Note: the PDK is modified. The flow below ran on ASAP7 with modified .lib files, in which the cells' delays, pin capacitances and power were randomly rescaled. The results are therefore not those of the original ASAP7. The other PDK files (.lef, .gds, wire RC) are unchanged.

File: src/rtl/fifo_wptr_full_if.sv
// rtl/fifo_wptr_full_if.sv - write-side pointer/status bundle of the async FIFO
//
// Purpose: groups the push request, the incoming read-domain Gray pointer and
// the write-domain status outputs of fifo_wptr_full.
// Signals:
//   winc          push request
//   rptr_gray     read-domain Gray pointer (asynchronous to the write clock)
//   waddr         RAM write address
//   wptr          registered Gray write pointer for the read domain
//   wfull         FIFO full
//   walmost_full  fill level at or above the almost-full threshold
//   wlevel        fill level seen from the write domain
//   woverflow     one-cycle pulse per push rejected while full
// Modports:
//   master  the FIFO user: drives winc/rptr_gray, observes status
//   slave   the write-pointer block itself
interface fifo_wptr_full_if #(
    parameter int ADDR_SIZE = 4
);
    logic                 winc;
    logic [ADDR_SIZE:0]   rptr_gray;
    logic [ADDR_SIZE-1:0] waddr;
    logic [ADDR_SIZE:0]   wptr;
    logic                 wfull;
    logic                 walmost_full;
    logic [ADDR_SIZE:0]   wlevel;
    logic                 woverflow;

    modport master (
        output winc, rptr_gray,
        input  waddr, wptr, wfull, walmost_full, wlevel, woverflow
    );

    modport slave (
        input  winc, rptr_gray,
        output waddr, wptr, wfull, walmost_full, wlevel, woverflow
    );
endinterface

File: src/rtl/fifo_wptr_full.sv
// rtl/fifo_wptr_full.sv - async FIFO write pointer, Gray publish and full/level status
//
// Purpose: keeps the binary write pointer, drives the RAM write address,
// publishes a registered Gray write pointer, synchronizes the read-domain Gray
// pointer through two flops and derives full, almost-full, fill level and
// overflow in the write clock domain. All outputs are registered.
// Ports:
//   wclk    write-domain clock (the only clock)
//   wrst_n  asynchronous active-low reset
//   bus     fifo_wptr_full_if.slave: winc, rptr_gray in;
//           waddr, wptr, wfull, walmost_full, wlevel, woverflow out
module fifo_wptr_full #(
    parameter int ADDR_SIZE = 4,
    parameter int AF_THRESH = 12
) (
    input  logic              wclk,
    input  logic              wrst_n,
    fifo_wptr_full_if.slave   bus
);
    localparam int W = ADDR_SIZE + 1;
    localparam logic [ADDR_SIZE:0] AF_THRESH_W = W'(AF_THRESH);

    logic [ADDR_SIZE:0] wbin_q, wbin_d;
    logic [ADDR_SIZE:0] wptr_q, wptr_d;
    logic [ADDR_SIZE:0] rq1_q, rq2_q;
    logic [ADDR_SIZE:0] wlevel_q, wlevel_d;
    logic               wfull_q, wfull_d;
    logic               walmost_full_q, walmost_full_d;
    logic               woverflow_q, woverflow_d;

    logic               push;
    logic [ADDR_SIZE:0] rbin;
    logic [ADDR_SIZE:0] full_gray;

    // Gray-to-binary of the synchronized read pointer: each binary bit is the
    // XOR of all Gray bits from the MSB down to it.
    always_comb begin
        rbin            = '0;
        rbin[ADDR_SIZE] = rq2_q[ADDR_SIZE];
        for (int i = ADDR_SIZE - 1; i >= 0; i--) begin
            rbin[i] = rbin[i+1] ^ rq2_q[i];
        end
    end

    // The write pointer is exactly one lap ahead of the read pointer when its
    // Gray code equals the read Gray code with the top two bits inverted.
    assign full_gray = {~rq2_q[ADDR_SIZE:ADDR_SIZE-1], rq2_q[ADDR_SIZE-2:0]};

    always_comb begin
        push           = bus.winc & ~wfull_q;
        wbin_d         = wbin_q + {{ADDR_SIZE{1'b0}}, push};
        wptr_d         = (wbin_d >> 1) ^ wbin_d;
        // Status uses the pointer after this edge's push, so a filling push
        // raises wfull with no extra latency.
        wfull_d        = (wptr_d == full_gray);
        wlevel_d       = wbin_d - rbin;
        walmost_full_d = (wlevel_d >= AF_THRESH_W);
        woverflow_d    = bus.winc & wfull_q;
    end

    always_ff @(posedge wclk or negedge wrst_n) begin
        if (!wrst_n) begin
            wbin_q         <= '0;
            wptr_q         <= '0;
            rq1_q          <= '0;
            rq2_q          <= '0;
            wlevel_q       <= '0;
            wfull_q        <= 1'b0;
            walmost_full_q <= 1'b0;
            woverflow_q    <= 1'b0;
        end else begin
            rq1_q          <= bus.rptr_gray;
            rq2_q          <= rq1_q;
            wbin_q         <= wbin_d;
            wptr_q         <= wptr_d;
            wlevel_q       <= wlevel_d;
            wfull_q        <= wfull_d;
            walmost_full_q <= walmost_full_d;
            woverflow_q    <= woverflow_d;
        end
    end

    assign bus.waddr        = wbin_q[ADDR_SIZE-1:0];
    assign bus.wptr         = wptr_q;
    assign bus.wfull        = wfull_q;
    assign bus.walmost_full = walmost_full_q;
    assign bus.wlevel       = wlevel_q;
    assign bus.woverflow    = woverflow_q;
endmodule

File: src/flat_wrapper.sv
// flat-port wrapper written by rule: the top's interface ports become plain ports
module fifo_wptr_full_flat 
#(
    parameter int ADDR_SIZE = 4,
    parameter int AF_THRESH = 12
)
  (wclk, wrst_n, bus_winc, bus_rptr_gray, bus_waddr, bus_wptr, bus_wfull, bus_walmost_full, bus_wlevel, bus_woverflow);
  fifo_wptr_full_if #(.ADDR_SIZE(ADDR_SIZE)) bus_i ();
  input  logic wclk;
  input  logic wrst_n;
  input wire logic [$bits(bus_i.winc)-1:0] bus_winc;
  input wire logic [$bits(bus_i.rptr_gray)-1:0] bus_rptr_gray;
  output wire logic [$bits(bus_i.waddr)-1:0] bus_waddr;
  output wire logic [$bits(bus_i.wptr)-1:0] bus_wptr;
  output wire logic [$bits(bus_i.wfull)-1:0] bus_wfull;
  output wire logic [$bits(bus_i.walmost_full)-1:0] bus_walmost_full;
  output wire logic [$bits(bus_i.wlevel)-1:0] bus_wlevel;
  output wire logic [$bits(bus_i.woverflow)-1:0] bus_woverflow;
  assign bus_i.winc = bus_winc;
  assign bus_i.rptr_gray = bus_rptr_gray;
  assign bus_waddr = bus_i.waddr;
  assign bus_wptr = bus_i.wptr;
  assign bus_wfull = bus_i.wfull;
  assign bus_walmost_full = bus_i.walmost_full;
  assign bus_wlevel = bus_i.wlevel;
  assign bus_woverflow = bus_i.woverflow;
  fifo_wptr_full #(.ADDR_SIZE(ADDR_SIZE), .AF_THRESH(AF_THRESH)) u_core (.wclk(wclk), .wrst_n(wrst_n), .bus(bus_i));
endmodule
File: config.mk
export PLATFORM = asap7
export DESIGN_NAME = fifo_wptr_full_flat
export DESIGN_NICKNAME = d
export VERILOG_FILES = /design/src/rtl/fifo_wptr_full_if.sv /design/src/rtl/fifo_wptr_full.sv /design/src/flat_wrapper.sv
export SDC_FILE = /design/constraint.sdc
export NUM_CORES = 1
export LEC_CHECK = 0
export BUFFER_PORTS_ARGS = -buffer_cell BUFx2_ASAP7_75t_R
export CAP_MARGIN = 20
export CORE_MARGIN = 3
export CORE_UTILIZATION = 40
export CORNER = WC
export DETAILED_ROUTE_END_ITERATION = 16
export PLACE_DENSITY = 0.67
export SETUP_SLACK_MARGIN = 40.0
export SLEW_MARGIN = 20
export SYNTH_ARGS = -nofsm -noshare
export SYNTH_HDL_FRONTEND = slang
export SYNTH_SLANG_ARGS = --single-unit
export WC_NLDM_LIB_FILES = /design/modified/asap7sc7p5t_AO_RVT_SS_nldm_211120.lib /design/modified/asap7sc7p5t_INVBUF_RVT_SS_nldm_220122.lib /design/modified/asap7sc7p5t_OA_RVT_SS_nldm_211120.lib /design/modified/asap7sc7p5t_SIMPLE_RVT_SS_nldm_211120.lib /design/modified/asap7sc7p5t_SEQ_RVT_SS_nldm_220123.lib
File: constraint.sdc
# times in ps, capacitances in fF
create_clock -name wclk -period 1920 [get_ports wclk]
set_input_delay 96 -clock wclk [delete_from_list [all_inputs] [get_ports wclk]]
set_output_delay 96 -clock wclk [all_outputs]
set_load 1 [all_outputs]
File: asap7_excerpts/config.mk
# Excerpt of asap7/config.mk
# The design's config.mk overrides what is set with ?=.
export DONT_USE_CELLS          = *x1p*_ASAP7* *xp*_ASAP7*
export DONT_USE_CELLS          += SDF* ICG*
export IO_PLACER_H             ?= M4
export IO_PLACER_V             ?= M5
export PLACE_DENSITY ?= 0.60
export MIN_ROUTING_LAYER       ?= M2
export MIN_CLK_ROUTING_LAYER   ?= M4
export MAX_ROUTING_LAYER       ?= M7
File: asap7_excerpts/tech.lef
# Excerpt of asap7/lef/asap7_tech_1x_201209.lef
LAYER M1
  TYPE ROUTING ;
  DIRECTION VERTICAL ;
  PITCH 0.036 ;
  WIDTH 0.018 ;
END M1
LAYER M2
  TYPE ROUTING ;
  DIRECTION HORIZONTAL ;
  WIDTH 0.018 ;
  PITCH 0.045 0.036 ;
END M2
LAYER M3
  TYPE ROUTING ;
  DIRECTION VERTICAL ;
  PITCH 0.036 ;
  WIDTH 0.018 ;
END M3
LAYER M4
  TYPE ROUTING ;
  DIRECTION HORIZONTAL ;
  PITCH 0.048 ;
  WIDTH 0.024 ;
END M4
LAYER M5
  TYPE ROUTING ;
  DIRECTION VERTICAL ;
  PITCH 0.048 ;
  WIDTH 0.024 ;
END M5
LAYER M6
  TYPE ROUTING ;
  DIRECTION HORIZONTAL ;
  PITCH 0.064 ;
  WIDTH 0.032 ;
END M6
LAYER M7
  TYPE ROUTING ;
  DIRECTION VERTICAL ;
  PITCH 0.064 ;
  WIDTH 0.032 ;
  TYPE ROUTING ;
  DIRECTION VERTICAL ;
END M7
# Excerpt of asap7/lef/asap7sc7p5t_28_R_1x_220121a.lef
SITE asap7sc7p5t
  CLASS CORE ;
  SIZE 0.054 BY 0.270 ;
END asap7sc7p5t
File: asap7_excerpts/setRC.tcl
# Excerpt of asap7/setRC.tcl
# kohm/um and fF/um, for estimates until the routed wires are extracted.
set_layer_rc -layer M2 -resistance 4.62311E-02 -capacitance 1.84542E-01
set_layer_rc -layer M3 -resistance 3.63251E-02 -capacitance 1.53955E-01
set_layer_rc -layer M4 -resistance 2.03083E-02 -capacitance 1.89434E-01
set_layer_rc -layer M5 -resistance 1.93005E-02 -capacitance 1.71593E-01
set_layer_rc -layer M6 -resistance 1.18619E-02 -capacitance 1.76146E-01
set_layer_rc -layer M7 -resistance 1.25311E-02 -capacitance 1.47030E-01
set_wire_rc -signal -resistance 3.23151E-02 -capacitance 1.73323E-01
set_wire_rc -clock -resistance 5.13971E-02 -capacitance 1.44549E-01
File: asap7_excerpts/modified/cells.lib
/* modified .lib (not the original values) */
/* An excerpt, not the whole library; the values are the modified ones that the flow read. Cells:
   for some kinds of gate, the type with the most instances after synthesis of the first run. It
   also covers part of the worst setup path after layout of the first run. Some of that path's arcs
   have their delay table, with only the index points near the path's slews and loads. Where several
   tables fit an arc's edges, the slowest sets its delay; tables that set no delay on this path are
   left out. Further tables are examples, with their first few index points only. All files have the
   units and conditions of the first. Other cells, attributes and tables are omitted. */
/* /design/modified/asap7sc7p5t_AO_RVT_SS_nldm_211120.lib (modified) */
library (asap7sc7p5t_AO_RVT_SS_nldm_211120) {
  delay_model : table_lookup;
  capacitive_load_unit (1,ff);
  leakage_power_unit : "1pW";
  time_unit : "1ps";
  voltage_unit : "1V";
  nom_voltage : 0.63;
  lu_table_template (delay_template_7x7_x1) {
    variable_1 : input_net_transition;
    variable_2 : total_output_net_capacitance;
  }
  cell (AO21x1_ASAP7_75t_R) {
    area : 0.08748;
    leakage_power () {
      value : 1579.61;
    }
    pin (Y) {
      direction : output;
      function : "(A1 * A2) + (B)";
      max_capacitance : 46.08;
    }
    pin (A1) {
      direction : input;
      capacitance : 0.391025;
    }
    pin (A2) {
      direction : input;
      capacitance : 0.401472;
    }
    pin (B) {
      direction : input;
      capacitance : 0.402147;
    }
  }
  cell (AO32x1_ASAP7_75t_R) {
    area : 0.11664;
    pin (Y) {
      direction : output;
      function : "(A1 * A2 * A3) + (B1 * B2)";
      max_capacitance : 46.08;
      timing () {
        related_pin : "A3";
        timing_sense : positive_unate;
        timing_type : combinational;
        when : "(A1 * A2 * B1 * !B2)";
        cell_rise (delay_template_7x7_x1) {
          index_1 ("10, 20");
          index_2 ("0.72, 1.44, 2.88");
          values ( \
            "39.0849, 45.7632, 57.3782", \
            "41.5034, 48.1753, 59.7869" \
          );
        }
      }
    }
    pin (A1) {
      direction : input;
      capacitance : 0.354903;
    }
    pin (A2) {
      direction : input;
      capacitance : 0.290969;
    }
    pin (A3) {
      direction : input;
      capacitance : 0.327677;
    }
    pin (B1) {
      direction : input;
      capacitance : 0.315698;
    }
    pin (B2) {
      direction : input;
      capacitance : 0.283551;
    }
  }
}
/* /design/modified/asap7sc7p5t_INVBUF_RVT_SS_nldm_220122.lib (modified) */
library (asap7sc7p5t_INVBUF_RVT_SS_nldm_211120) {
  lu_table_template (delay_template_7x7_x1) {
    variable_1 : input_net_transition;
    variable_2 : total_output_net_capacitance;
  }
  power_lut_template (power_template_7x7_x1) {
    variable_1 : input_transition_time;
    variable_2 : total_output_net_capacitance;
  }
  cell (BUFx2_ASAP7_75t_R) {
    area : 0.0729;
    leakage_power () {
      value : 1376.71;
    }
    pin (Y) {
      direction : output;
      function : "A";
      max_capacitance : 92.16;
      timing () {
        related_pin : "A";
        timing_sense : positive_unate;
        timing_type : combinational;
        cell_rise (delay_template_7x7_x1) {
          index_1 ("5, 10, 20");
          index_2 ("1.44, 2.88, 5.76");
          values ( \
            "19.5257, 23.7638, 31.4923", \
            "21.0434, 25.3005, 32.9494", \
            "23.9176, 28.1363, 35.8719" \
          );
        }
      }
    }
    pin (A) {
      direction : input;
      capacitance : 0.400135;
    }
  }
  cell (INVx1_ASAP7_75t_R) {
    area : 0.04374;
    leakage_power () {
      value : 480.867;
    }
    pin (Y) {
      direction : output;
      function : "!A";
      max_capacitance : 46.08;
      timing () {
        related_pin : "A";
        timing_sense : negative_unate;
        timing_type : combinational;
        cell_rise (delay_template_7x7_x1) {
          index_1 ("5, 10");
          index_2 ("0.72, 1.44, 2.88");
          values ( \
            "6.95522, 10.2363, 16.7151", \
            "8.19385, 11.4976, 17.9838" \
          );
        }
      }
      internal_power () {
        related_pin : "A";
        rise_power (power_template_7x7_x1) {
          index_1 ("5, 10, 20");
          index_2 ("0.72, 1.44");
          values ( \
            "0.108343, 0.110015", \
            "0.105245, 0.107629", \
            "0.101697, 0.103345" \
          );
        }
      }
    }
    pin (A) {
      direction : input;
      capacitance : 0.567191;
    }
  }
}
/* /design/modified/asap7sc7p5t_OA_RVT_SS_nldm_211120.lib (modified) */
library (asap7sc7p5t_OA_RVT_SS_nldm_211120) {
  lu_table_template (delay_template_7x7_x1) {
    variable_1 : input_net_transition;
    variable_2 : total_output_net_capacitance;
  }
  cell (OAI21x1_ASAP7_75t_R) {
    area : 0.11664;
    leakage_power () {
      value : 1126.43;
    }
    pin (Y) {
      direction : output;
      function : "(!A1 * !A2) + (!B)";
      max_capacitance : 46.08;
      timing () {
        related_pin : "A1";
        timing_sense : negative_unate;
        timing_type : combinational;
        cell_rise (delay_template_7x7_x1) {
          index_1 ("5, 10, 20");
          index_2 ("0.72, 1.44, 2.88");
          values ( \
            "11.7874, 15.4349, 22.6177", \
            "12.8879, 16.518, 23.7525", \
            "15.2478, 18.887, 26.1348" \
          );
        }
      }
    }
    pin (A1) {
      direction : input;
      capacitance : 0.956263;
    }
    pin (A2) {
      direction : input;
      capacitance : 0.813161;
    }
    pin (B) {
      direction : input;
      capacitance : 1.08583;
    }
  }
}
/* /design/modified/asap7sc7p5t_SIMPLE_RVT_SS_nldm_211120.lib (modified) */
library (asap7sc7p5t_SIMPLE_RVT_SS_nldm_211120) {
  lu_table_template (delay_template_7x7_x1) {
    variable_1 : input_net_transition;
    variable_2 : total_output_net_capacitance;
  }
  power_lut_template (power_template_7x7_x1) {
    variable_1 : input_transition_time;
    variable_2 : total_output_net_capacitance;
  }
  cell (AND2x2_ASAP7_75t_R) {
    area : 0.08748;
    leakage_power () {
      value : 1580.92;
    }
    pin (Y) {
      direction : output;
      function : "(A * B)";
      max_capacitance : 92.16;
      timing () {
        related_pin : "A";
        timing_sense : positive_unate;
        timing_type : combinational;
        cell_rise (delay_template_7x7_x1) {
          index_1 ("5, 10, 20");
          index_2 ("1.44, 2.88");
          values ( \
            "20.9654, 25.1692", \
            "22.0219, 26.2236", \
            "23.9628, 28.1514" \
          );
        }
      }
    }
    pin (A) {
      direction : input;
      capacitance : 0.362472;
    }
    pin (B) {
      direction : input;
      capacitance : 0.397214;
    }
  }
  cell (FAx1_ASAP7_75t_R) {
    area : 0.20412;
    leakage_power () {
      value : 2299.26;
    }
    pin (CON) {
      direction : output;
      function : "(!A * !B) + (!A * !CI) + (!B * !CI)";
      max_capacitance : 46.08;
      timing () {
        related_pin : "B";
        timing_sense : negative_unate;
        timing_type : combinational;
        when : "(A * !CI)";
        cell_fall (delay_template_7x7_x1) {
          index_1 ("20, 40, 80");
          index_2 ("2.88, 5.76");
          values ( \
            "39.5773, 61.1254", \
            "45.4469, 66.7209", \
            "57.3116, 78.813" \
          );
        }
      }
    }
    pin (SN) {
      direction : output;
      function : "(A * B * !CI) + (A * !B * CI) + (!A * B * CI) + (!A * !B * !CI)";
      max_capacitance : 46.08;
    }
    pin (A) {
      direction : input;
      capacitance : 1.58053;
    }
    pin (B) {
      direction : input;
      capacitance : 1.72938;
    }
    pin (CI) {
      direction : input;
      capacitance : 1.31233;
    }
  }
  cell (NAND2x1_ASAP7_75t_R) {
    area : 0.08748;
    leakage_power () {
      value : 999.502;
    }
    pin (Y) {
      direction : output;
      function : "(!A) + (!B)";
      max_capacitance : 46.08;
      timing () {
        related_pin : "A";
        timing_sense : negative_unate;
        timing_type : combinational;
        cell_rise (delay_template_7x7_x1) {
          index_1 ("5, 10, 20");
          index_2 ("0.72, 1.44");
          values ( \
            "10.8693, 14.3158", \
            "12.0632, 15.5393", \
            "14.632, 18.087" \
          );
        }
      }
    }
    pin (A) {
      direction : input;
      capacitance : 0.971144;
    }
    pin (B) {
      direction : input;
      capacitance : 0.970666;
    }
  }
  cell (NOR2x1_ASAP7_75t_R) {
    area : 0.08748;
    leakage_power () {
      value : 1433.68;
    }
    pin (Y) {
      direction : output;
      function : "(!A * !B)";
      max_capacitance : 46.08;
      timing () {
        related_pin : "B";
        timing_sense : negative_unate;
        timing_type : combinational;
        cell_rise (delay_template_7x7_x1) {
          index_1 ("20, 40, 80");
          index_2 ("0.72, 1.44, 2.88");
          values ( \
            "19.3211, 24.8591, 35.8267", \
            "23.977, 31.4284, 43.2436", \
            "29.7371, 39.5373, 55.5305" \
          );
        }
      }
    }
    pin (A) {
      direction : input;
      capacitance : 0.817978;
    }
    pin (B) {
      direction : input;
      capacitance : 0.831419;
    }
  }
  cell (OR2x2_ASAP7_75t_R) {
    area : 0.08748;
    leakage_power () {
      value : 1106.17;
    }
    pin (Y) {
      direction : output;
      function : "(A) + (B)";
      max_capacitance : 92.16;
      timing () {
        related_pin : "A";
        timing_sense : positive_unate;
        timing_type : combinational;
        cell_rise (delay_template_7x7_x1) {
          index_1 ("5, 10, 20");
          index_2 ("1.44, 2.88");
          values ( \
            "26.2397, 31.577", \
            "28.1338, 33.4662", \
            "31.7229, 37.0414" \
          );
        }
      }
    }
    pin (A) {
      direction : input;
      capacitance : 0.321663;
    }
    pin (B) {
      direction : input;
      capacitance : 0.331038;
    }
  }
  cell (TIEHIx1_ASAP7_75t_R) {
    area : 0.04374;
    leakage_power () {
      value : 0.835105;
    }
    pin (H) {
      direction : output;
      function : "1";
    }
  }
  cell (XNOR2x1_ASAP7_75t_R) {
    area : 0.17496;
    pin (Y) {
      direction : output;
      function : "(A * B) + (!A * !B)";
      max_capacitance : 46.08;
      timing () {
        related_pin : "B";
        timing_sense : negative_unate;
        timing_type : combinational;
        when : "!A";
        cell_rise (delay_template_7x7_x1) {
          index_1 ("40, 80, 160");
          index_2 ("1.44, 2.88, 5.76, 11.52");
          values ( \
            "32.6265, 43.6716, 65.06, 107.471", \
            "40.4136, 53.8459, 76.8012, 119.211", \
            "50.8603, 67.8221, 95.6829, 142.909" \
          );
        }
      }
    }
    pin (A) {
      direction : input;
      capacitance : 1.12841;
    }
    pin (B) {
      direction : input;
      capacitance : 1.13556;
    }
  }
  cell (XNOR2x2_ASAP7_75t_R) {
    area : 0.16038;
    leakage_power () {
      value : 2820.77;
    }
    pin (Y) {
      direction : output;
      function : "(A * B) + (!A * !B)";
      max_capacitance : 92.16;
      internal_power () {
        related_pin : "B";
        when : "!A";
        rise_power (power_template_7x7_x1) {
          index_1 ("5, 10, 20");
          index_2 ("1.44, 2.88");
          values ( \
            "0.409905, 0.415754", \
            "0.406155, 0.41188", \
            "0.402454, 0.408213" \
          );
        }
      }
    }
    pin (A) {
      direction : input;
      capacitance : 0.730775;
    }
    pin (B) {
      direction : input;
      capacitance : 0.695621;
    }
  }
}
/* /design/modified/asap7sc7p5t_SEQ_RVT_SS_nldm_220123.lib (modified) */
library (asap7sc7p5t_SEQ_RVT_SS_nldm_220123) {
  lu_table_template (delay_template_7x7) {
    variable_1 : input_net_transition;
    variable_2 : total_output_net_capacitance;
  }
  power_lut_template (passive_power_template_7x1) {
    variable_1 : input_transition_time;
  }
  cell (DFFASRHQNx1_ASAP7_75t_R) {
    area : 0.37908;
    leakage_power () {
      value : 2282.5;
    }
    pin (QN) {
      direction : output;
      function : "IQN";
      max_capacitance : 46.08;
      timing () {
        related_pin : "CLK";
        timing_sense : non_unate;
        timing_type : rising_edge;
        cell_fall (delay_template_7x7) {
          index_1 ("40, 80, 160");
          index_2 ("2.88, 5.76, 11.52");
          values ( \
            "136.126, 160.147, 198.426", \
            "149.058, 173.104, 211.389", \
            "167.38, 191.43, 229.738" \
          );
        }
      }
    }
    pin (CLK) {
      direction : input;
      capacitance : 0.433982;
      internal_power () {
        when : "(!D * !RESETN * !SETN * !QN)";
        rise_power (passive_power_template_7x1) {
          index_1 ("5, 10");
          values ( \
            "0.416045, 0.412964" \
          );
        }
      }
    }
    pin (D) {
      direction : input;
      capacitance : 0.527811;
    }
    pin (RESETN) {
      direction : input;
      capacitance : 0.704025;
    }
    pin (SETN) {
      direction : input;
      capacitance : 1.02641;
    }
    ff (IQN,IQNN) {
      clear : "!SETN";
      clocked_on : "CLK";
      next_state : "!D";
      preset : "!RESETN";
    }
  }
}
The following results are with the modified .lib, not the original.
==> The excerpt's cells in the synthesized netlist of the first run <==
{ "synth_cell_usage": {"columns": ["cell", "count", "total_area_um2"], "rows": [
  ["DFFASRHQNx1", 27, 10.235],
  ["INVx1", 27, 1.181],
  ["XNOR2x2", 12, 1.925],
  ["XNOR2x1", 6, 1.050],
  ["NAND2x1", 6, 0.525],
  ["AND2x2", 5, 0.437],
  ["OR2x2", 4, 0.350],
  ["AO21x1", 3, 0.262],
  ["NOR2x1", 3, 0.262],
  ["OAI21x1", 2, 0.233],
  ["BUFx2", 2, 0.146],
  ["FAx1", 1, 0.204],
  ["AO32x1", 1, 0.117],
  ["TIEHIx1", 1, 0.044],
  ["other types (15)", 20, 2.654],
  ["all cells", 120, 19.625]
]} }

==> Cell delays on the worst setup path of the routed design of the first run <==
With extracted wires. A load is pins plus wire; the timer also models wire resistance, so a delay can differ from the table's value at that load.
{ "layout_path_start": {"path_type": "register to register", "launch_clock_arrival_ps": 56.9} }
{ "layout_path_arcs": {"columns": ["cell", "pins", "edge_in_out", "input_wire_delay_ps", "in_slew_ps", "fanout", "output_load_fF", "cell_delay_ps", "out_arrival_ps"], "rows": [
  ["DFFASRHQNx1", "CLK to QN", "rise to fall", 0.0, 52.0, 3, 3.27, 143.2, 200.0],
  ["XNOR2x1", "B to Y", "fall to rise", 0.2, 75.4, 7, 4.91, 68.6, 268.8],
  ["XNOR2x2", "B to Y", "rise to fall", 0.4, 103.0, 4, 3.29, 91.9, 361.0],
  ["XNOR2x2", "B to Y", "fall to rise", 0.3, 34.1, 2, 2.51, 63.3, 424.5],
  ["XNOR2x2", "B to Y", "rise to fall", 0.2, 33.2, 2, 2.08, 71.9, 496.6],
  ["NOR2x1", "B to Y", "fall to rise", 0.1, 25.8, 1, 1.77, 29.3, 526.1],
  ["FAx1", "B to CON", "rise to fall", 0.0, 40.4, 6, 4.20, 55.2, 581.3],
  ["XOR2x2", "A to Y", "fall to rise", 0.2, 83.6, 1, 0.77, 75.8, 657.3],
  ["XNOR2x2", "B to Y", "rise to fall", 0.1, 20.5, 1, 0.66, 61.5, 718.9],
  ["XNOR2x2", "B to Y", "fall to rise", 0.0, 17.8, 2, 1.00, 51.6, 770.5],
  ["AO32x1", "A3 to Y", "rise to rise", 0.1, 19.2, 1, 0.72, 41.3, 811.9]
]} }
{ "layout_capture": {"t_arrival_ps": 811.9, "t_required_ps": 1953.0, "setup_slack_ps": 1141.0} }

The following results are with the modified .lib, not the original.
==> impl_metrics.py, run 1 <==
metrics = {
    "run_status": {
        "status": "complete, no violations",
    },
    "sta": {
        "worst_pin_slew_ps": 140,
        "timing.hold.ws_ps": 16.8,
        "timing.fmax_mhz": 1280,
        "setup_tns_ps": 0,
        "slew_headroom_pct": 56.3,
        "slew_viol_final": 0,
        "hold_violations": 0,
        "fin_crit_ps": 779,
        "min_period_over_period_pct": 40.6,
        "skew_ps": 6.53,
        "rsz0062_at_grt": "no",
        "fin_ws_ps": 1141,
        "finalSetupViolCount": 0,
    },
    "die": {
        "die_height_um": 13.0,
        "die_area_um2": 169,
        "core_um2": 47.0,
        "ios": 25,
        "die_x_um": 13.0,
        "rows": 25,
        "start_util_pct": 41.7,
    },
    "final_layout": {
        "syn_to_final_growth_pct": 21.8,
        "diodes": 0,
        "mostFrequentLayoutCells": "INVx1, BUFx2, DFFASRHQNx1, TIEHIx1, XNOR2x2",
        "drive_above_1_share_pct": 32.9,
        "final_nets": 180,
    },
    "clocking": {
        "clockBufferDepth": 2,
        "clk_pin_slew_worst_paths_ps": 54,
        "cts_root_buffer": "BUFx2",
        "cts_buffers": 3,
        "clkSinkCount": 27,
        "ctsHoldBuffers": 0,
        "htree_levels": 1,
        "cts_tree": "done",
        "post-cts-setup-buffers": 0,
        "cts_resized": 0,
        "clk_latency_ps": 58,
    },
    "worst_setup_path": {
        "end_kind": "register",
        "startpoint_type": "register",
        "r2r_cells": 10,
        "critPathSlowestCell": "DFFASRHQNx1",
        "cp.buffers_inverters": 0,
        "r2r_slack_ps": 1141,
        "r2r_end": "u_core.bus.walmost_full",
        "critical_path_class": "register to register",
        "cp.arrival_ps": 812,
        "cp_top_family": "XOR/XNOR gates",
        "worstSetupStartpoint": "u_core.rq2_q[4]",
        "cp_common_cell": "XNOR2x2",
        "crit_path_max_incr_delay_ps": 143,
        "path_cells": "XNOR2x1, XNOR2x2, XNOR2x2, XNOR2x2, NOR2x1, FAx1, XOR2x2, XNOR2x2, XNOR2x2, AO32x1",
        "path_depth": 10,
        "setup.worst_path.end": "u_core.bus.walmost_full",
        "cp_max_fo": 7,
        "rr_startpoint": "u_core.rq2_q[4]",
        "critPathRequiredTime_ps": 1953,
    },
    "yosys": {
        "synth_comb_area_leader": "XOR/XNOR gates",
        "yosys_warnings": 1,
        "yosysSeqAreaShare_pct": 52.2,
        "synth.distinct_cells": 29,
        "synth_area_leader_cell": "DFFASRHQNx1",
        "synth_fa_ha_area_share_pct": 1.71,
        "async_flop_share_pct": 100,
        "synthSimpleGateAreaFrac_pct": 11.0,
        "synth_cells": 120,
        "synth-xor-area-share_pct": 16.8,
        "synth_top_cell_area_share_pct": 52.2,
        "synthFlopType": "DFFASRHQNx1",
        "synth_compound_area_share_pct": 10.2,
        "ys_ff_latch": 27,
        "syn_avg_cell_area_um2": 0.164,
        "netlist_area_um2": 19.6,
        "synth_area_leaders": "DFFASRHQNx1, XNOR2x2, INVx1",
    },
    "global_route": {
        "grt_pass1_vias": 1019,
        "grt_use_total_pct": 2.42,
        "grt_pass1_wl_um": 514,
        "grt_start_max_net_pins": 28,
        "overflow": 0,
    },
    "power": {
        "pwr-share-clk_pct": 6.9,
        "p_per_area_mw_per_mm2": 3620,
        "p_sw_uw": 21.8,
        "p_total_uw": 86.5,
        "power_leakage_uw": 0.132,
        "switching_share_pct": 25.2,
        "comb_power_share_pct": 48.0,
        "intPower_uw": 64.6,
        "peakVddDrop_uv": 632,
        "power_frac_seq_pct": 45.1,
    },
    "drt": {
        "drc": 0,
        "wl_m4_um": 51,
        "avgRoutedWirePerCell_um": 1.47,
        "wl_m3_um": 162,
        "first_pass_iters": 3,
        "ant_nets": 0,
        "avgViaCountPerCell": 4.88,
        "detail_route.iter0.violations": 43,
        "m2Wirelength_um": 101,
        "num_vias": 1073,
        "routed_wl_um": 323,
    },
    "placed_design": {
        "pre_cts_ws_ps": 1141,
        "routabilityCongestion": 0.488,
        "hpwl_um": 281,
        "portBuffers": 24,
    },
    "flow_run": {
        "drv_cap": 0,
    },
    "min_path": {
        "hold_class": "input port to register",
    },
}
[power by group through the flow]
stage                     logic [uW]  clock network, uW  registers [uW]
after detailed placement        42.2                  0            39.9
final                           41.5               5.96            39.0
after global routing            44.1               6.45            39.3
after global placement          41.8                  0            39.8
after floorplan                 35.8                  0            39.6
after CTS                       42.3               6.15            39.1
[logic make-up (layout without fill, tap and decap cells)]
family	count (synthesis)	after routing
compound gates	15	15
xor+xnor	20	20
fa+ha+maj	2	2
buf+inv	31	55
flops	27	27
other cells	1	27
simple gates	24	24
[synth_stat cells, types with 2 or more instances]
cell type and number:
XNOR2x1 6, AO21x1 3, BUFx2 2, INVx1 27, NOR2x1 3, AOI21x1 2
OR4x1 2, AND2x2 5, DFFASRHQNx1 27, AO31x2 2, OR2x2 4, OR3x1 2
OAI21x1 2, XOR2x2 2, NAND2x1 6, XNOR2x2 12
[per-stage QoR]
stage | instance area (um2) | util [%] | std cells
floorplan | 20.8 | - | 146
global placement | 23.6 | 50.2 | 216
detailed placement | 23.6 | 50.2 | 216
CTS | 23.9 | 50.9 | 220
global route | 23.9 | 50.9 | 220
finish | 23.9 | 50.9 | 220
[layout make-up]
type / count / area, um2
clock buffers: 4 / 0.321
flip-flops and latches: 27 / 10.2
repair buffers: 24 / 1.75
tie cells: 27 / 1.18
multi-input cells: 61 / 7.79
inverters: 27 / 1.18
fillers: 238 / 23.1
well taps: 50 / 1.46
[flip-flops by register name, summed over array words and instances, names as in the netlist]
| name | cells |
|---|---|
| u_core.bus.wlevel | 5 |
| u_core.rq1_q | 5 |
| u_core.bus.walmost_full | 1 |
| u_core.bus.wfull | 1 |
| u_core.rq2_q | 5 |
| u_core.bus.woverflow | 1 |
| u_core.wbin_q | 5 |
| u_core.bus.wptr | 4 |
[how the worst min path moves through the flow]
stage / from / slack (ps) / end / cells after the start
floorplan: wrst_n / 63 / u_core.bus.walmost_full / 0
global placement: u_core.rq1_q[0] / 72 / u_core.rq2_q[0] / 1
detailed placement: u_core.rq1_q[3] / 74 / u_core.rq2_q[3] / 1
CTS: bus_rptr_gray[4] / 16 / u_core.rq1_q[4] / 1
global route: bus_rptr_gray[3] / 12 / u_core.rq1_q[3] / 1
finish: bus_rptr_gray[0] / 17 / u_core.rq1_q[0] / 1
[per-layer routing]
metal / global-route usage, % / vias to the layer above / share of wire (%)
M5: 0.654 / 0 / 2.8
M3: 4.80 / 46 / 50
M7: 0 / - / 0
M6: 0 / 0 / 0
M2: 4.41 / 590 / 31
M4: 2.00 / 13 / 16
M1: - / 424 / -
Power figures use the tool's default switching activity.
==> run 2: changes to the inputs <==
--- a/config.mk
+++ b/config.mk
@@ -11,7 +11,7 @@
 export CORE_UTILIZATION = 40
 export CORNER = WC
 export DETAILED_ROUTE_END_ITERATION = 16
-export PLACE_DENSITY = 0.67
+export PLACE_DENSITY = 0.7
 export SETUP_SLACK_MARGIN = 40.0
 export SLEW_MARGIN = 20
 export SYNTH_ARGS = -nofsm -noshare
==> constraint.sdc (replaced) <==
# times in ps, capacitances in fF
create_clock -name wclk -period 710 [get_ports wclk]
set_input_delay 35.5 -clock wclk [delete_from_list [all_inputs] [get_ports wclk]]
set_output_delay 35.5 -clock wclk [all_outputs]
set_load 1 [all_outputs]
The following results are with the modified .lib, not the original.
==> run 2 against run 1 <==
Compared with the run above: sequential cell count unchanged; maximum frequency up 16%; clock skew fell by 0.48 ps; via count rose by 13%; critical path depth is the same.
==> impl_metrics.py, run 2 (synthesized netlist as in run 1, its figures left out) <==
metrics = {
    "run_status": {
        "status": "complete, no violations",
    },
    "worst_setup_path": {
        "critPathSlowestCell": "DFFASRHQNx1",
        "startpoint_type": "register",
        "critPathRequiredTime_ps": 745,
        "end_kind": "register",
        "path_cells": "XNOR2x1, XNOR2x2, XNOR2x2, XNOR2x2, NOR2x2, FAx1, XOR2x2, XNOR2x2, XNOR2x2, AO32x1",
        "cp_common_cell": "XNOR2x2",
        "crit_path_max_incr_delay_ps": 122,
        "cp_max_fo": 2,
        "critical_path_class": "register to register",
        "cp.arrival_ps": 709,
    },
    "global_route": {
        "grt_start_max_net_pins": 28,
        "use_m3_pct": 5.48,
        "grt_use_total_pct": 2.68,
        "grt_pass1_wl_um": 567,
        "m4_usage_pct": 1.98,
        "use_m2_pct": 4.89,
        "top_usage_layer": "M3",
        "overflow": 0,
        "grt_pass1_vias": 1190,
    },
    "placed_design": {
        "hpwl_um": 284,
        "portBuffers": 24,
        "routabilityCongestion": 0.487,
    },
    "die": {
        "ios": 25,
        "rows": 25,
        "die_height_um": 13.0,
        "start_util_pct": 41.7,
        "core_um2": 47.0,
        "die_x_um": 13.0,
        "die_area_um2": 169,
    },
    "sta": {
        "worst_pin_slew_ps": 139,
        "timing.hold.ws_ps": 5.09,
        "timing.fmax_mhz": 1480,
        "slew_viol_final": 0,
        "fin_crit_ps": 674,
        "finalSetupViolCount": 0,
        "setup_tns_ps": 0,
        "hold_violations": 0,
        "rsz0062_at_grt": "yes",
        "slew_headroom_pct": 56.5,
        "skew_ps": 6.05,
        "min_period_over_period_pct": 94.9,
    },
    "final_layout": {
        "n_fill_cell": 241,
        "mostFrequentLayoutCell": "BUFx2",
        "drive_above_1_share_pct": 42.9,
        "mostFrequentLayoutCells": "BUFx2, INVx1, DFFASRHQNx1, TIEHIx1, XNOR2x2",
        "post-route-util_pct": 55.5,
        "syn_to_final_growth_pct": 33.0,
        "diodes": 0,
        "final_nets": 208,
    },
    "min_path": {
        "hold_class": "input port to asynchronous set/reset pin",
    },
    "drt": {
        "routed_wl_um": 354,
        "first_pass_iters": 2,
        "avgViaCountPerCell": 4.88,
        "avgRoutedWirePerCell_um": 1.43,
        "detail_route.iter0.violations": 12,
        "ant_nets": 0,
        "num_vias": 1209,
        "drc": 0,
    },
    "clocking": {
        "cts_root_buffer": "BUFx2",
        "htree_levels": 1,
        "cts_buffers": 3,
        "clk_latency_ps": 59,
        "clockBufferDepth": 2,
        "cts_tree": "done",
        "clkSinkCount": 27,
        "clk_pin_slew_worst_paths_ps": 55,
    },
    "power": {
        "power_leakage_uw": 0.154,
        "p_per_area_mw_per_mm2": 9140,
        "peakVddDrop_uv": 1640,
    },
    "flow_run": {
        "drv_cap": 0,
    },
}
## run 2: changes by cell type in the layout (fill, tap and decap cells not counted)
cell    previous run  this run
BUFx4              1         0
NOR2x1             3         2
BUFx2             27        46
INVx2              0         1
BUFx3              0         9
NOR2x2             0         1
## run 2: what timing repair did
action                                 4_1_cts  5_1_grt
endpoints found under the hold margin       33        0
pin swaps                                    3        3
setup endpoints to repair                    1        1
gates resized for setup                      0        1
setup buffers                                3        2
hold buffers                                19        0
## run 2: layer usage
layer,share of wire (%),routed length (um),vias up
M3,51,179,44
M2,33,118,674
M4,14,48,12
M7,0,0,-
M5,2.0,7,0
M6,0,0,0
M1,-,-,479
## run 2: worst paths after layout
check	startpoint	endpoint	slack, ps	depth (start not counted)
max reg2reg	u_core.rq2_q[4]	u_core.bus.walmost_full	36	10
max	u_core.rq2_q[4]	u_core.bus.walmost_full	36	10
min reg2reg	u_core.rq1_q[3]	u_core.rq2_q[3]	71	1
min in group wclk	bus_rptr_gray[2]	u_core.rq1_q[2]	15	4
min	wrst_n	u_core.rq1_q[4]	5	3
max in group asynchronous	wrst_n	u_core.wbin_q[0]	662	3
## run 2: power by group
| part | switching, uW | total [uW] | internal, uW |
|---|---|---|---|
| clock | 10.1 | 14.5 | 4.44 |
| sequential | 5.72 | 106 | 99.8 |
| combinational | 45.4 | 119 | 73.0 |
## run 2: worst max-delay path, delay by kind of cell, from the launching register on
| kind | cells | cell delay [ps] |
|---|---|---|
| flops | 1 | 122 |
| compound gates | 1 | 41 |
| fa+ha+maj | 1 | 28 |
| simple gates | 1 | 22 |
| xor+xnor | 7 | 437 |
## run 2: metrics by stage
stage | setup WS, ps | instance area [um2] | power, uW | cells
2_1_floorplan | -44.4 | 20.8 | 204 | 146
3_5_place_dp | 17.5 | 23.9 | 224 | 220
3_3_place_gp | 28.4 | 23.9 | 222 | 220
6_report | 36.0 | 26.1 | 239 | 248
5_1_grt | 22.6 | 26.1 | 247 | 248
4_1_cts | 34.6 | 25.9 | 239 | 246
## run 2: area by class of cell
type / instances / area, um2 / share of cell area (%)
sequential: 27 / 10.2 / 39.2
multi-input combinational: 61 / 7.84 / 30.1
timing repair buffer: 52 / 3.92 / 15.0
tap: 50 / 1.46 / 5.59
inverter: 27 / 1.18 / 4.53
tie: 27 / 1.18 / 4.53
clock buffer: 3 / 0.219 / 0.838
clock inverter: 1 / 0.0583 / 0.223
